--- src/rtl/ahb_pkg.sv ---
// Shared AHB definitions: HTRANS encodings, default bus widths, arbiter
// state type and a constant clog2 helper for sizing index/counter fields.
package ahb_pkg;

    localparam int AHB_ADDR_W = 32;
    localparam int AHB_DATA_W = 32;

    localparam logic [1:0] HTRANS_IDLE   = 2'b00;
    localparam logic [1:0] HTRANS_BUSY   = 2'b01;
    localparam logic [1:0] HTRANS_NONSEQ = 2'b10;
    localparam logic [1:0] HTRANS_SEQ    = 2'b11;

    // PARK: default master holds the bus with nobody requesting.
    // OWN : a requesting master has been granted.
    typedef enum logic [0:0] {
        ST_PARK = 1'b0,
        ST_OWN  = 1'b1
    } arb_state_e;

    // Ceiling log2, never below 1 so that derived fields are never zero width.
    function automatic int clog2(input int value);
        int result;
        result = 0;
        for (int i = 0; i < 31; i++) begin
            if (int'(32'd1 << i) < value) begin
                result = i + 1;
            end
        end
        if (result < 1) begin
            result = 1;
        end
        return result;
    endfunction

endpackage

--- src/rtl/ahb_rr_arbiter_rr_pick.sv ---
// Combinational round-robin picker: scans from last+1 upward (wrapping) and
// returns the first requester; the index equal to 'last' is tried last.
module rr_pick
    import ahb_pkg::*;
#(
    parameter int N     = 4,
    parameter int IDX_W = 2
) (
    input  logic [N-1:0]     req_i,
    input  logic [IDX_W-1:0] last_i,
    output logic             valid_o,
    output logic [IDX_W-1:0] index_o
);

    int   cand_s;
    logic hit_s;
    logic found_s;

    // Rotating priority search starting just after the previous owner.
    always_comb begin
        index_o = '0;
        found_s = 1'b0;
        cand_s  = 0;
        hit_s   = 1'b0;
        for (int off = 1; off <= N; off++) begin
            cand_s  = (int'(last_i) + off) % N;
            hit_s   = !found_s && req_i[cand_s[IDX_W-1:0]];
            index_o = hit_s ? cand_s[IDX_W-1:0] : index_o;
            found_s = found_s | hit_s;
        end
    end

    assign valid_o = |req_i;

endmodule

--- src/rtl/ahb_rr_arbiter.sv ---
// AHB round-robin arbiter and master multiplexer. Grants change only at
// transfer boundaries (HREADY high, owner not mid-burst), and a hold counter
// forces the owner to yield after MAX_HOLD accepted transfers when others wait.
module ahb_rr_arbiter
    import ahb_pkg::*;
#(
    parameter int  NUM_MASTERS    = 4,
    parameter int  ADDR_W         = AHB_ADDR_W,
    parameter int  DATA_W         = AHB_DATA_W,
    parameter int  DEFAULT_MASTER = 0,
    parameter int  MAX_HOLD       = 16,
    localparam int IDX_W          = clog2(NUM_MASTERS),
    localparam int CNT_W          = clog2(MAX_HOLD + 1)
) (
    input  logic                          HCLK,
    input  logic                          HRESET,
    input  logic [NUM_MASTERS-1:0]        m_hbusreq,
    input  logic [NUM_MASTERS*ADDR_W-1:0] m_haddr,
    input  logic [NUM_MASTERS*2-1:0]      m_htrans,
    input  logic [NUM_MASTERS-1:0]        m_hwrite,
    input  logic [NUM_MASTERS*DATA_W-1:0] m_hwdata,
    output logic [NUM_MASTERS-1:0]        m_hgrant,
    output logic [ADDR_W-1:0]             HADDR,
    output logic [1:0]                    HTRANS,
    output logic                          HWRITE,
    output logic [DATA_W-1:0]             HWDATA,
    input  logic                          HREADY,
    output logic [IDX_W-1:0]              HMASTER,
    output logic [IDX_W-1:0]              HMASTER_D
);

    localparam logic [IDX_W-1:0]       DEF_IDX   = IDX_W'(DEFAULT_MASTER);
    localparam logic [CNT_W-1:0]       MAX_CNT   = CNT_W'(MAX_HOLD);
    localparam logic [NUM_MASTERS-1:0] DEF_GRANT =
        {{(NUM_MASTERS-1){1'b0}}, 1'b1} << DEFAULT_MASTER;

    // Registered state
    arb_state_e             state_q, state_d;
    logic [NUM_MASTERS-1:0] grant_q, grant_d;
    logic [IDX_W-1:0]       hmaster_q, hmaster_d;
    logic [IDX_W-1:0]       dmaster_q, dmaster_d;
    logic [CNT_W-1:0]       hold_cnt_q, hold_cnt_d;

    // Per-master views of the flattened input buses
    logic [ADDR_W-1:0] haddr_arr  [NUM_MASTERS];
    logic [1:0]        htrans_arr [NUM_MASTERS];
    logic [DATA_W-1:0] hwdata_arr [NUM_MASTERS];

    // Decision signals
    logic [1:0]       owner_trans_s;
    logic             owner_req_s;
    logic             arb_point_s;
    logic             xfer_s;
    logic             other_req_s;
    logic             hold_limit_s;
    logic             rearb_s;
    logic             any_req_s;
    logic [IDX_W-1:0] pick_idx_s;
    logic [IDX_W-1:0] next_owner_s;

    for (genvar g = 0; g < NUM_MASTERS; g++) begin : g_split
        assign haddr_arr[g]  = m_haddr[g*ADDR_W +: ADDR_W];
        assign htrans_arr[g] = m_htrans[g*2 +: 2];
        assign hwdata_arr[g] = m_hwdata[g*DATA_W +: DATA_W];
    end

    rr_pick #(
        .N     (NUM_MASTERS),
        .IDX_W (IDX_W)
    ) u_rr_pick (
        .req_i   (m_hbusreq),
        .last_i  (hmaster_q),
        .valid_o (any_req_s),
        .index_o (pick_idx_s)
    );

    // Boundary detection, yield conditions and the candidate next owner.
    always_comb begin
        owner_trans_s = htrans_arr[hmaster_q];
        owner_req_s   = m_hbusreq[hmaster_q];
        arb_point_s   = HREADY && ((owner_trans_s == HTRANS_IDLE) ||
                                   (owner_trans_s == HTRANS_NONSEQ));
        xfer_s        = HREADY && ((owner_trans_s == HTRANS_NONSEQ) ||
                                   (owner_trans_s == HTRANS_SEQ));
        other_req_s   = |(m_hbusreq & ~grant_q);
        hold_limit_s  = (hold_cnt_q >= MAX_CNT);
        rearb_s       = !owner_req_s || (hold_limit_s && other_req_s);
        if (rearb_s) begin
            next_owner_s = pick_idx_s;
        end else begin
            next_owner_s = hmaster_q;
        end
    end

    // Park/own state machine choosing the next address-phase owner.
    always_comb begin
        state_d   = state_q;
        hmaster_d = hmaster_q;
        case (state_q)
            ST_PARK: begin
                if (arb_point_s && any_req_s) begin
                    state_d   = ST_OWN;
                    hmaster_d = next_owner_s;
                end else begin
                    state_d   = ST_PARK;
                    hmaster_d = hmaster_q;
                end
            end
            ST_OWN: begin
                if (arb_point_s && !any_req_s) begin
                    state_d   = ST_PARK;
                    hmaster_d = DEF_IDX;
                end else if (arb_point_s) begin
                    state_d   = ST_OWN;
                    hmaster_d = next_owner_s;
                end else begin
                    state_d   = ST_OWN;
                    hmaster_d = hmaster_q;
                end
            end
            default: begin
                state_d   = ST_PARK;
                hmaster_d = DEF_IDX;
            end
        endcase
    end

    // One-hot grant decode of the next owner.
    always_comb begin
        grant_d = '0;
        for (int i = 0; i < NUM_MASTERS; i++) begin
            if (hmaster_d == IDX_W'(i)) begin
                grant_d[i] = 1'b1;
            end else begin
                grant_d[i] = 1'b0;
            end
        end
    end

    // Data-phase owner follows the address-phase owner whenever a phase completes.
    always_comb begin
        if (HREADY) begin
            dmaster_d = hmaster_q;
        end else begin
            dmaster_d = dmaster_q;
        end
    end

    // Hold counter: cleared on ownership change, saturating count of accepted transfers.
    always_comb begin
        if (hmaster_d != hmaster_q) begin
            hold_cnt_d = '0;
        end else if (xfer_s && (hold_cnt_q < MAX_CNT)) begin
            hold_cnt_d = hold_cnt_q + CNT_W'(1);
        end else begin
            hold_cnt_d = hold_cnt_q;
        end
    end

    // State registers with synchronous reset taking priority over everything.
    always_ff @(posedge HCLK) begin
        if (HRESET) begin
            state_q    <= ST_PARK;
            grant_q    <= DEF_GRANT;
            hmaster_q  <= DEF_IDX;
            dmaster_q  <= DEF_IDX;
            hold_cnt_q <= '0;
        end else begin
            state_q    <= state_d;
            grant_q    <= grant_d;
            hmaster_q  <= hmaster_d;
            dmaster_q  <= dmaster_d;
            hold_cnt_q <= hold_cnt_d;
        end
    end

    assign m_hgrant  = grant_q;
    assign HMASTER   = hmaster_q;
    assign HMASTER_D = dmaster_q;
    assign HADDR     = haddr_arr[hmaster_q];
    assign HTRANS    = htrans_arr[hmaster_q];
    assign HWRITE    = m_hwrite[hmaster_q];
    assign HWDATA    = hwdata_arr[dmaster_q];

endmodule

--- config.mk ---
export PLATFORM = asap7
export DESIGN_NAME = ahb_rr_arbiter
export DESIGN_NICKNAME = d
export VERILOG_FILES = /design/src/rtl/ahb_pkg.sv /design/src/rtl/ahb_rr_arbiter_rr_pick.sv /design/src/rtl/ahb_rr_arbiter.sv
export SDC_FILE = /design/constraint.sdc
export NUM_CORES = 1
export LEC_CHECK = 0
export BUFFER_PORTS_ARGS = -buffer_cell BUFx3_ASAP7_75t_R
export CORE_MARGIN = 3
export CORE_UTILIZATION = 42
export CORNER = BC
export DETAILED_ROUTE_END_ITERATION = 8
export PLACE_DENSITY_LB_ADDON = 0.3
export SLEW_MARGIN = 20
export SYNTH_ARGS = -nofsm -noshare
export SYNTH_HDL_FRONTEND = slang
export SYNTH_SLANG_ARGS = --single-unit
--- constraint.sdc ---
# times in ps, capacitances in fF
create_clock -name HCLK -period 245 [get_ports HCLK]
set_clock_uncertainty 5 [all_clocks]
set_input_delay 36.75 -clock HCLK [delete_from_list [all_inputs] [get_ports HCLK]]
set_output_delay 36.75 -clock HCLK [all_outputs]
set_load 2 [all_outputs]
# Word level (Yosys, flattened, before mapping)
# Index checks and enable logic that the tools add are counted.
# word_totals
ff_bits,14
elab_cells,91
out_inout_bits,75
input_bits,275
# op_classes
n_eq_ne,6
n_reduce_logical,22
order_cmp,9
n_addsub,5
muxes,37
n_bitwise,7
# ops
cell,count
32-bit binary-select mux with 2-bit select,2
32-bit two-way mux,4
2-bit two-way mux,10
2-bit by 3-bit less-than comparator with 1-bit output (second input constant),5
1-bit binary-select mux with 2-bit select,6
1-bit two-way mux,12
1-bit logical AND,9
2-bit equality test (second input constant),4
4-bit OR reduction,2
3-bit >= comparator (second input constant),2
2-bit inverter with 3-bit output,2
5-bit by 1-bit adder with 5-bit output (second input constant),1
5-bit >= comparator (second input constant),1
1-bit logical NOT,5
5-bit less-than comparator (second input constant),1
2-bit by 1-bit adder with 2-bit output (second input constant),2
2-bit adder (second input constant),2
4-bit bitwise AND,1
2-bit binary-select mux with 2-bit select,1
2-bit logical NOT,2
4-bit inverter,1
2-bit one-hot mux with 2 select lines,1
1-bit logical OR,3
2-bit by 1-bit equality test with 1-bit output (second input constant),1
5 further kinds,6

# Longest topological paths before layout
# Gate-level depths: netlist of run 1.
# logic_depth
ltp_word,18
depth_mapped,9
depth_no_buf,7

# Cells and area by module
# A second synthesis of run 1 with hierarchy kept.
# unflattened
cells_unflattened,558
area_unflattened_um2,52.984
# modules_own_cells
module,area_each_um2,cells_per_inst,n_inst,seq_area_each_um2
ahb_rr_arbiter,51.686,542,1,4.082
rr_pick,1.298,16,1,0.000

# Least setup slack after synthesis of run 1
# OpenSTA, ideal clock, no wires.
# synth_path
path_type,reg2reg
start,register hmaster_q[0] (netlist: HMASTER[0])
end,register hold_cnt_q[3]
setup_time_ps,15.0
t_arrival_ps,211.0
period_less_slack_ps,231.0
path_stages_with_launch,9
slack_ps,14.0
path_buffers,2
cell_sequence,DFFHQNx1 -> BUFx6f -> BUFx6f -> OA211x2 -> OR4x1 -> OR2x2 -> OR3x1 -> XOR2x2 -> AND2x4
# synth_between
elab_chain_cells,18
word_cells_on_any_way,49
cone_classes,4 x add/sub; 3 x eq/ne; 22 x mux; 3 x bitwise; 17 x reduce/logical
# synth_rtl
element,line,source
"start, declared",ahb_rr_arbiter.sv:40,"logic [IDX_W-1:0] hmaster_q, hmaster_d;"
"start signal, assigned",ahb_rr_arbiter.sv:171,hmaster_q <= hmaster_d;
2-bit by 1-bit adder with 2-bit output,ahb_rr_arbiter_rr_pick.sv:26,cand_s = (int'(last_i) + off) % N;
1-bit binary-select mux with 2-bit select,ahb_rr_arbiter_rr_pick.sv:27,hit_s = !found_s && req_i[cand_s[IDX_W-1:0]];
1-bit two-way mux (not written as such),ahb_rr_arbiter_rr_pick.sv:27,
1-bit logical NOT,ahb_rr_arbiter_rr_pick.sv:27,
1-bit logical AND,ahb_rr_arbiter_rr_pick.sv:27,
1-bit bitwise OR,ahb_rr_arbiter_rr_pick.sv:29,found_s = found_s | hit_s;
1-bit logical NOT,ahb_rr_arbiter_rr_pick.sv:27,
1-bit logical AND,ahb_rr_arbiter_rr_pick.sv:27,
[... 2 more ...],--,
1-bit logical AND,ahb_rr_arbiter_rr_pick.sv:27,
2-bit two-way mux,ahb_rr_arbiter_rr_pick.sv:28,index_o = hit_s ? cand_s[IDX_W-1:0] : index_o;
2-bit two-way mux,ahb_rr_arbiter.sv:88,if (rearb_s) begin
2-bit two-way mux,ahb_rr_arbiter.sv:113,end else if (arb_point_s) begin
2-bit two-way mux,ahb_rr_arbiter.sv:110,if (arb_point_s && !any_req_s) begin
2-bit one-hot mux with 2 select lines,ahb_rr_arbiter.sv:99,case (state_q)
2-bit != test,ahb_rr_arbiter.sv:151,if (hmaster_d != hmaster_q) begin
2-bit OR reduction (no source line),--,
"end signal, assigned",ahb_rr_arbiter.sv:173,hold_cnt_q <= hold_cnt_d;
"end, declared",ahb_rr_arbiter.sv:42,"logic [CNT_W-1:0] hold_cnt_q, hold_cnt_d;"
# Parallel ways exist; a longest one is shown, timed or not. The select of a mux whose other input is x is not followed.
# A chain may end at the register's enable or synchronous reset.

# Final worst setup path of run 1
# layout_path
start,register hmaster_q[0] (netlist: HMASTER[0])
end,output port HADDR[19]
# layout_between
elab_chain_cells,4
# layout_rtl
element,line,source
2-bit inverter with 3-bit output (not written as such),ahb_rr_arbiter.sv:180,assign HADDR = haddr_arr[hmaster_q];
32-bit binary-select mux with 2-bit select,ahb_rr_arbiter.sv:180,
32-bit two-way mux (not written as such) (2 in a row),ahb_rr_arbiter.sv:180,
"end, declared",ahb_rr_arbiter.sv:23,"output logic [ADDR_W-1:0] HADDR,"
# No other way between the ends. The select of a mux whose other input is x is not followed.

==> flow_summary.ini, run 1 <==
[run_status]
status = finished, violations left
violations = negative setup slack

[setup_path]
start_kind = flop
end_kind = output port
slowest_delay_ps = 46
cp_num_buf_inv = 3
cp_slowest_cell = DFFHQNx2
critPathTopFamily = buffers and inverters
required_ps = 203
worstPathArrival_ps = 205
reg2reg_from = HMASTER[0]$_SDFF_PP0_
cp-startpoint = HMASTER[0]$_SDFF_PP0_
crit_chain = BUFx6f -> BUFx12f -> AND2x2 -> AO21x1 -> OR2x2 -> OA21x2 -> BUFx3
cp_max_fo = 11
crit_type = reg2out

[drt]
routed_via_density = 6.85
antenna_left = 0
vias = 6551
routed_wl_um = 2880
drt_iter0_drc = 146
drt_first_pass_iters = 4
post_drt_wl_per_cell_um = 3.01
post-route-drc-count = 0

[timing]
setup_viol = 2
slew_headroom = 0.738
max_freq_mhz = 4050
slew_viol_final = 0
worst_slew_pin_slew_ps = 83.7
setup_ws_ps = -1.86
finalCriticalPeriod_ps = 247
rsz0062_at_grt = true
hold_viol = 0
fin_crit_sh = 1.01

[cts]
clk_pin_slew_worst_paths_ps = 14
h-tree-depth = 1
clock_sinks = 14
clockRootBuffer = BUFx4
worstSkewPairLatency_ps = 37
cts_buffers = 3
cts_tree = done
cts_buffer_depth = 2

[logic_synthesis]
ys_ff_latch = 14
synth_top_area_frac = 0.222
synth_xor_xnor_area_share = 0.00612
synth_compound_area_frac = 0.422
syn_inst = 552
seq_area_frac_synth = 0.0779
syn_nets = 827
yosysTopAreaCell = AND2x2
ys_top_cells_by_area = AND2x2 22%, AO21x1 22%, OA21x2 16%, OR2x2 11%, DFFHQNx1 7.8%
yosys.area_share.simple = 0.403
yosysWarnings = 1
netlist_area_um2 = 52.4
avgSynthCellArea_um2 = 0.0950
synth_comb_area_leader = compound AO/OA/AOI/OAI gates
synthAdderAreaFrac = 0
ys_types = 31

[global_routing]
grt_max_degree = 68
gr-usage-all-layers = 0.107
grt_pass1_wl_um = 3870
grt_overflow = 0
grt_pass1_vias = 6019

[floorplan]
coreArea_um2 = 120
pin_count = 350
fp.dieArea_um2 = 295
dieWidth_um = 17.2
die_h_um = 17.2
rows = 40
start_util = 0.436

[placed_design]
dpl.cell_count = 946
gp_congestion = 0.570
post-place-ws_ps = 5.53
post-dp-hpwl_um = 2480
portBuffers = 349

[power]
p_leak_nw = 69.3
p_per_area_nw_per_um2 = 9130
vdd_drop_max_mv = 4.19

[finish]
area.sequential_um2 = 4.11
multi_input_area_um2 = 44.4
syn2layout_area_growth_pct = 65.3
n_antenna_cell = 0
drive_above_1_share = 0.770
nFillCells = 681
layout.nets = 1153
finalNonFillerCells = 957

[min_path]
min_from = HRESET
hp-class = in2reg

[run]
max_cap_viol_count = 0
==> stage by stage <==
| stage | power (mW) | hold slack (ps) | TNS (ps) | util | area (um2) |
|---|---|---|---|---|---|
| floorplan | 0.446 | 38.7 | 0 | - | 52.4 |
| global placement | 0.687 | 40.4 | 0 | 0.691 | 83.0 |
| detailed placement | 0.693 | 40.8 | 0 | 0.691 | 83.0 |
| CTS | 0.762 | 5.03 | -78.2 | 0.697 | 83.7 |
| global route | 0.817 | 5.11 | -87.7 | 0.722 | 86.7 |
| finish | 0.792 | 4.96 | -2.38 | 0.722 | 86.7 |
==> per-layer routing <==
metal,vias up,wire length (um),global-route usage
M4,222,634,0.108
M7,-,0,0
M3,649,1090,0.177
M6,0,0,0
M1,2507,-,-
M2,3173,761,0.172
M5,0,398,0.0833
==> cell type report <==
class	count	share of cell area
clock buffer	4	0.00488
inverter	20	0.0113
multi-input combinational	468	0.512
sequential	14	0.0474
tap	80	0.0269
timing repair buffer	371	0.397
==> flip-flops by register name, summed over array words and instances (netlist names) <==
| register | flops |
|---|---|
| state_q | 1 |
| m_hgrant | 4 |
| hold_cnt_q | 5 |
| HMASTER_D | 2 |
| HMASTER | 2 |
==> Yosys cell counts <==
master,number
OR3x1,5
AND2x4,1
NOR3x1,1
AO22x1,1
BUFx3,3
NAND3x1,2
INVx2,1
OR2x2,68
AO31x2,1
AND3x2,1
BUFx2,44
OA21x2,81
INVx1,19
OR4x1,2
OA222x2,1
AOI211x1,1
XOR2x2,2
AO221x1,3
AND2x2,133
OR5x1,1
OAI21x1,2
OAI22x1,2
AND4x2,1
NAND2x1,11
AND4x1,1
AO21x1,131
DFFHQNx1,14
BUFx6f,3
OA211x2,6
NOR2x1,7
AND3x1,3
==> final timing paths <==
check	to	slack (ps)	cells after the start
min reg2reg	hold_cnt_q[0]$_SDFFE_PP0P_	42	2
min	m_hgrant[2]$_SDFF_PP0_	5	2
max	HADDR[19]	-2	7
max reg2reg	hold_cnt_q[3]$_SDFFE_PP0P_	4	8
==> report_power, final <==
| group | switching (mW) | leakage [nW] | total [mW] | internal, mW |
|---|---|---|---|---|
| logic | 0.222 | 66.6 | 0.626 | 0.404 |
| clock network | 0.0300 | 0.315 | 0.0691 | 0.0391 |
| registers | 0.00385 | 2.35 | 0.0971 | 0.0932 |
==> worst reg2reg max path, stage by stage (launching register included) <==
cell,delay (ps)
DFFHQNx2,45
BUFx3,25
NAND2x1,10
OA211x2,28
OR4x1,31
OR2x2,21
OR3x1,29
XOR2x2,29
AND2x4,13
==> placed cells by master (no fill, tap or decap), drive strengths merged, types with 3 or more instances in the layout <==
cell,instances
AND2,134
AO21,131
OA211,6
AO221,3
NAND2,11
BUF,375
OR3,5
OR2,68
DFFHQN,14
AND3,4
INV,20
NOR2,7
OA21,81
==> kinds of logic after synthesis <==
family          count (synthesis)
simple gates                  237
compound gates                229
buf+inv                        70
flops                          14
xor+xnor                        2
==> timing repair <==
action | in CTS | in global routing
pin swaps | 0 | 25
setup buffers | 1 | 1
cloned | 0 | 5
hold buffers | 0 | 0
setup endpoints to repair | 55 | 56
resized for setup | 6 | 46
No activity file was read; power rests on OpenSTA's default activity.
==> run 2, diff against run 1 <==
--- a/config.mk
+++ b/config.mk
@@ -10,8 +10,11 @@
 export CORE_UTILIZATION = 42
 export CORNER = BC
 export DETAILED_ROUTE_END_ITERATION = 8
-export PLACE_DENSITY_LB_ADDON = 0.3
+export PLACE_DENSITY_LB_ADDON = 0.2
+export SETUP_SLACK_MARGIN = 50.0
 export SLEW_MARGIN = 20
 export SYNTH_ARGS = -nofsm -noshare
 export SYNTH_HDL_FRONTEND = slang
+export SYNTH_HIERARCHICAL = 1
+export SYNTH_MINIMUM_KEEP_SIZE = 0
 export SYNTH_SLANG_ARGS = --single-unit
==> run 2 against run 1 <==
Net effect: the flow still finishes with violations (negative setup slack); design area grew 11%; first-iteration DRC count shrank 22%; sequential cell count is the same; non-clock buffer count grew 31; die area grew 0.69%; combinational power grew 27%; register-to-register slack is essentially flat; critical path depth grew 1; total power grew 21%; sequential share of layout area shrank 0.50 points; setup slack lost 1.5 ps; worst hold slack gained 6.9 ps.
==> flow_summary.ini, run 2 <==
[drt]
routed_via_density = 6.90
vias = 6912
drt_iter0_drc = 114
wl_m4_um = 617
drt_first_pass_iters = 3
post_drt_wl_per_cell_um = 3.12
routed_wl_um = 3120
wl_m2_um = 840
antenna_left = 0
wl_m3_um = 1200
post-route-drc-count = 0

[placed_design]
post-place-ws_ps = 13.7
portBuffers = 349
post-dp-hpwl_um = 2460
gp_congestion = 0.594
dpl.cell_count = 960

[setup_path]
cp_slowest_cell = DFFHQNx2
crit_type = reg2out
start_kind = flop
slowest_delay_ps = 45
required_ps = 203
worstPathArrival_ps = 207
cp_num_buf_inv = 4
critPathTopFamily = buffers and inverters
cp_max_fo = 8
end_kind = output port
crit_chain = BUFx6f -> BUFx12f -> BUFx12f -> AND2x2 -> AO21x1 -> OR2x2 -> OA21x2 -> BUFx6f
r2r_setup_slack_ps = 2

[finish]
layout.nets = 1198
multi_input_area_um2 = 47.1
syn2layout_area_growth_pct = 82.2
area.sequential_um2 = 4.10
drive_above_1_share = 0.768
layout_common_cells = 320 x BUFx3, 138 x AO21x1, 96 x AND2x2
n_antenna_cell = 0
nFillCells = 604
finalNonFillerCells = 1002
largest_reg_flops = 5
top_register = hold_cnt_q
final_common_cell = BUFx3

[cts]
cts_buffer_depth = 2
hold_buffers = 0
cts_tree = done
worstSkewPairLatency_ps = 38
h-tree-depth = 1
cts_buffers = 3
clockRootBuffer = BUFx4
clock_sinks = 14
clk_pin_slew_worst_paths_ps = 15

[global_routing]
grt_pass1_wl_um = 4250
grt_overflow = 0
grt_pass1_vias = 6714
gr-usage-all-layers = 0.117
grt_max_degree = 41

[power]
p_leak_nw = 82.1
total_power_uw = 959
vdd_drop_max_mv = 5.60
p_per_area_nw_per_um2 = 9930

[timing]
rsz0062_at_grt = true
holdWs_ps = 11.9
setup_viol = 12
finalCriticalPeriod_ps = 248
totalNegativeSetupSlack_ps = -24.6
fin_crit_sh = 1.01
max_freq_mhz = 4030
worst_slew_pin_slew_ps = 62.6
setup_ws_ps = -3.40
slew_headroom = 0.804
slew_viol_final = 0
hold_viol = 0

[logic_synthesis]
ys_ff_latch = 14
syn_inst = 558
avgSynthCellArea_um2 = 0.0950
yosysWarnings = 33
synth_flop_cell = DFFHQNx1
syn_nets = 833
ys_top_cells_by_area = AND2x2 23%, AO21x1 23%, OA21x2 13%, OR2x2 11%, DFFHQNx1 7.7%
seq_area_frac_synth = 0.0771
synthTopCellsByCount = 139 x AND2x2, 138 x AO21x1, 69 x OA21x2
synth_top_area_frac = 0.229
ys_types = 33
yosysMostFrequentCell = AND2x2
yosysTopAreaCell = AND2x2
async_flop_share = 0
netlist_area_um2 = 53.0

[min_path]
hp-class = in2reg

[run_status]
status = finished, violations left
violations = negative setup slack

[floorplan]
start_util = 0.439
rows = 40
fp.dieArea_um2 = 297
pin_count = 350
dieWidth_um = 17.2
die_h_um = 17.2
coreArea_um2 = 121

[run]
max_cap_viol_count = 0
-- run 2: changes by cell type in the layout (fill, tap and decap cells not counted), sizes merged, moves of 3 or more --
cell	change
INV	+7
OR3	-3
NAND2	-4
AOI21	+5
OA21	-12
XNOR2	+3
AO21	+7
AND4	+7
AND2	+6
BUF	+31
-- run 2: power by group --
group,switching (mW),total (mW),internal [mW]
sequential,0.00438,0.0997,0.0954
clock,0.0287,0.0632,0.0345
combinational,0.281,0.796,0.515
total,0.314,0.959,0.645
-- run 2: per-stage QoR --
stage,utilization,cell area [um2]
floorplan,-,53.6
global placement,0.700,84.4
detailed placement,0.700,84.4
CTS,0.790,95.4
global route,0.800,96.5
finish,0.800,96.5
-- run 2: timing repair --
item,CTS,global route
cloned,21,2
setup buffers,14,1
pin swaps,46,14
setup endpoints to repair,78,80
resized for setup,150,17
-- run 2: final cells by class --
cell class,instances,share of cell area
inverter,25,0.0139
timing repair buffer,402,0.426
sequential,14,0.0424
clock buffer,4,0.00393
tap,80,0.0242
multi-input combinational,475,0.488
timing repair inverter,2,0.00181
-- run 2: path summary, 6_finish.rpt --
check / startpoint / to / cells after the start
worst max register to register: HMASTER[0]$_SDFF_PP0_ / hold_cnt_q[2]$_SDFFE_PP0P_ / 10
worst min-delay path: HRESET / m_hgrant[0]$_SDFF_PP1_ / 2
worst min register to register: hold_cnt_q[1]$_SDFFE_PP0P_ / hold_cnt_q[1]$_SDFFE_PP0P_ / 2
worst max-delay path: HMASTER[0]$_SDFF_PP0_ / HADDR[17] / 8
-- run 2: cells by family (layout without fill, tap and decap cells) --
logic type	Yosys count	in the layout	synth area share
AO/OA/AOI/OAI	229	229	0.417
flip-flops	14	14	0.0771
buffers and inverters	69	433	0.0845
AND/OR/NAND/NOR	243	243	0.412
XOR/XNOR	3	3	0.00908
-- run 2: routing by layer --
metal	share of wire	global-route usage	vias up
M7	0	0	-
M6	0	0	0
M5	0.15	0.102	0
M4	0.20	0.107	196
M3	0.38	0.198	651
M2	0.27	0.180	3435
M1	-	-	2630
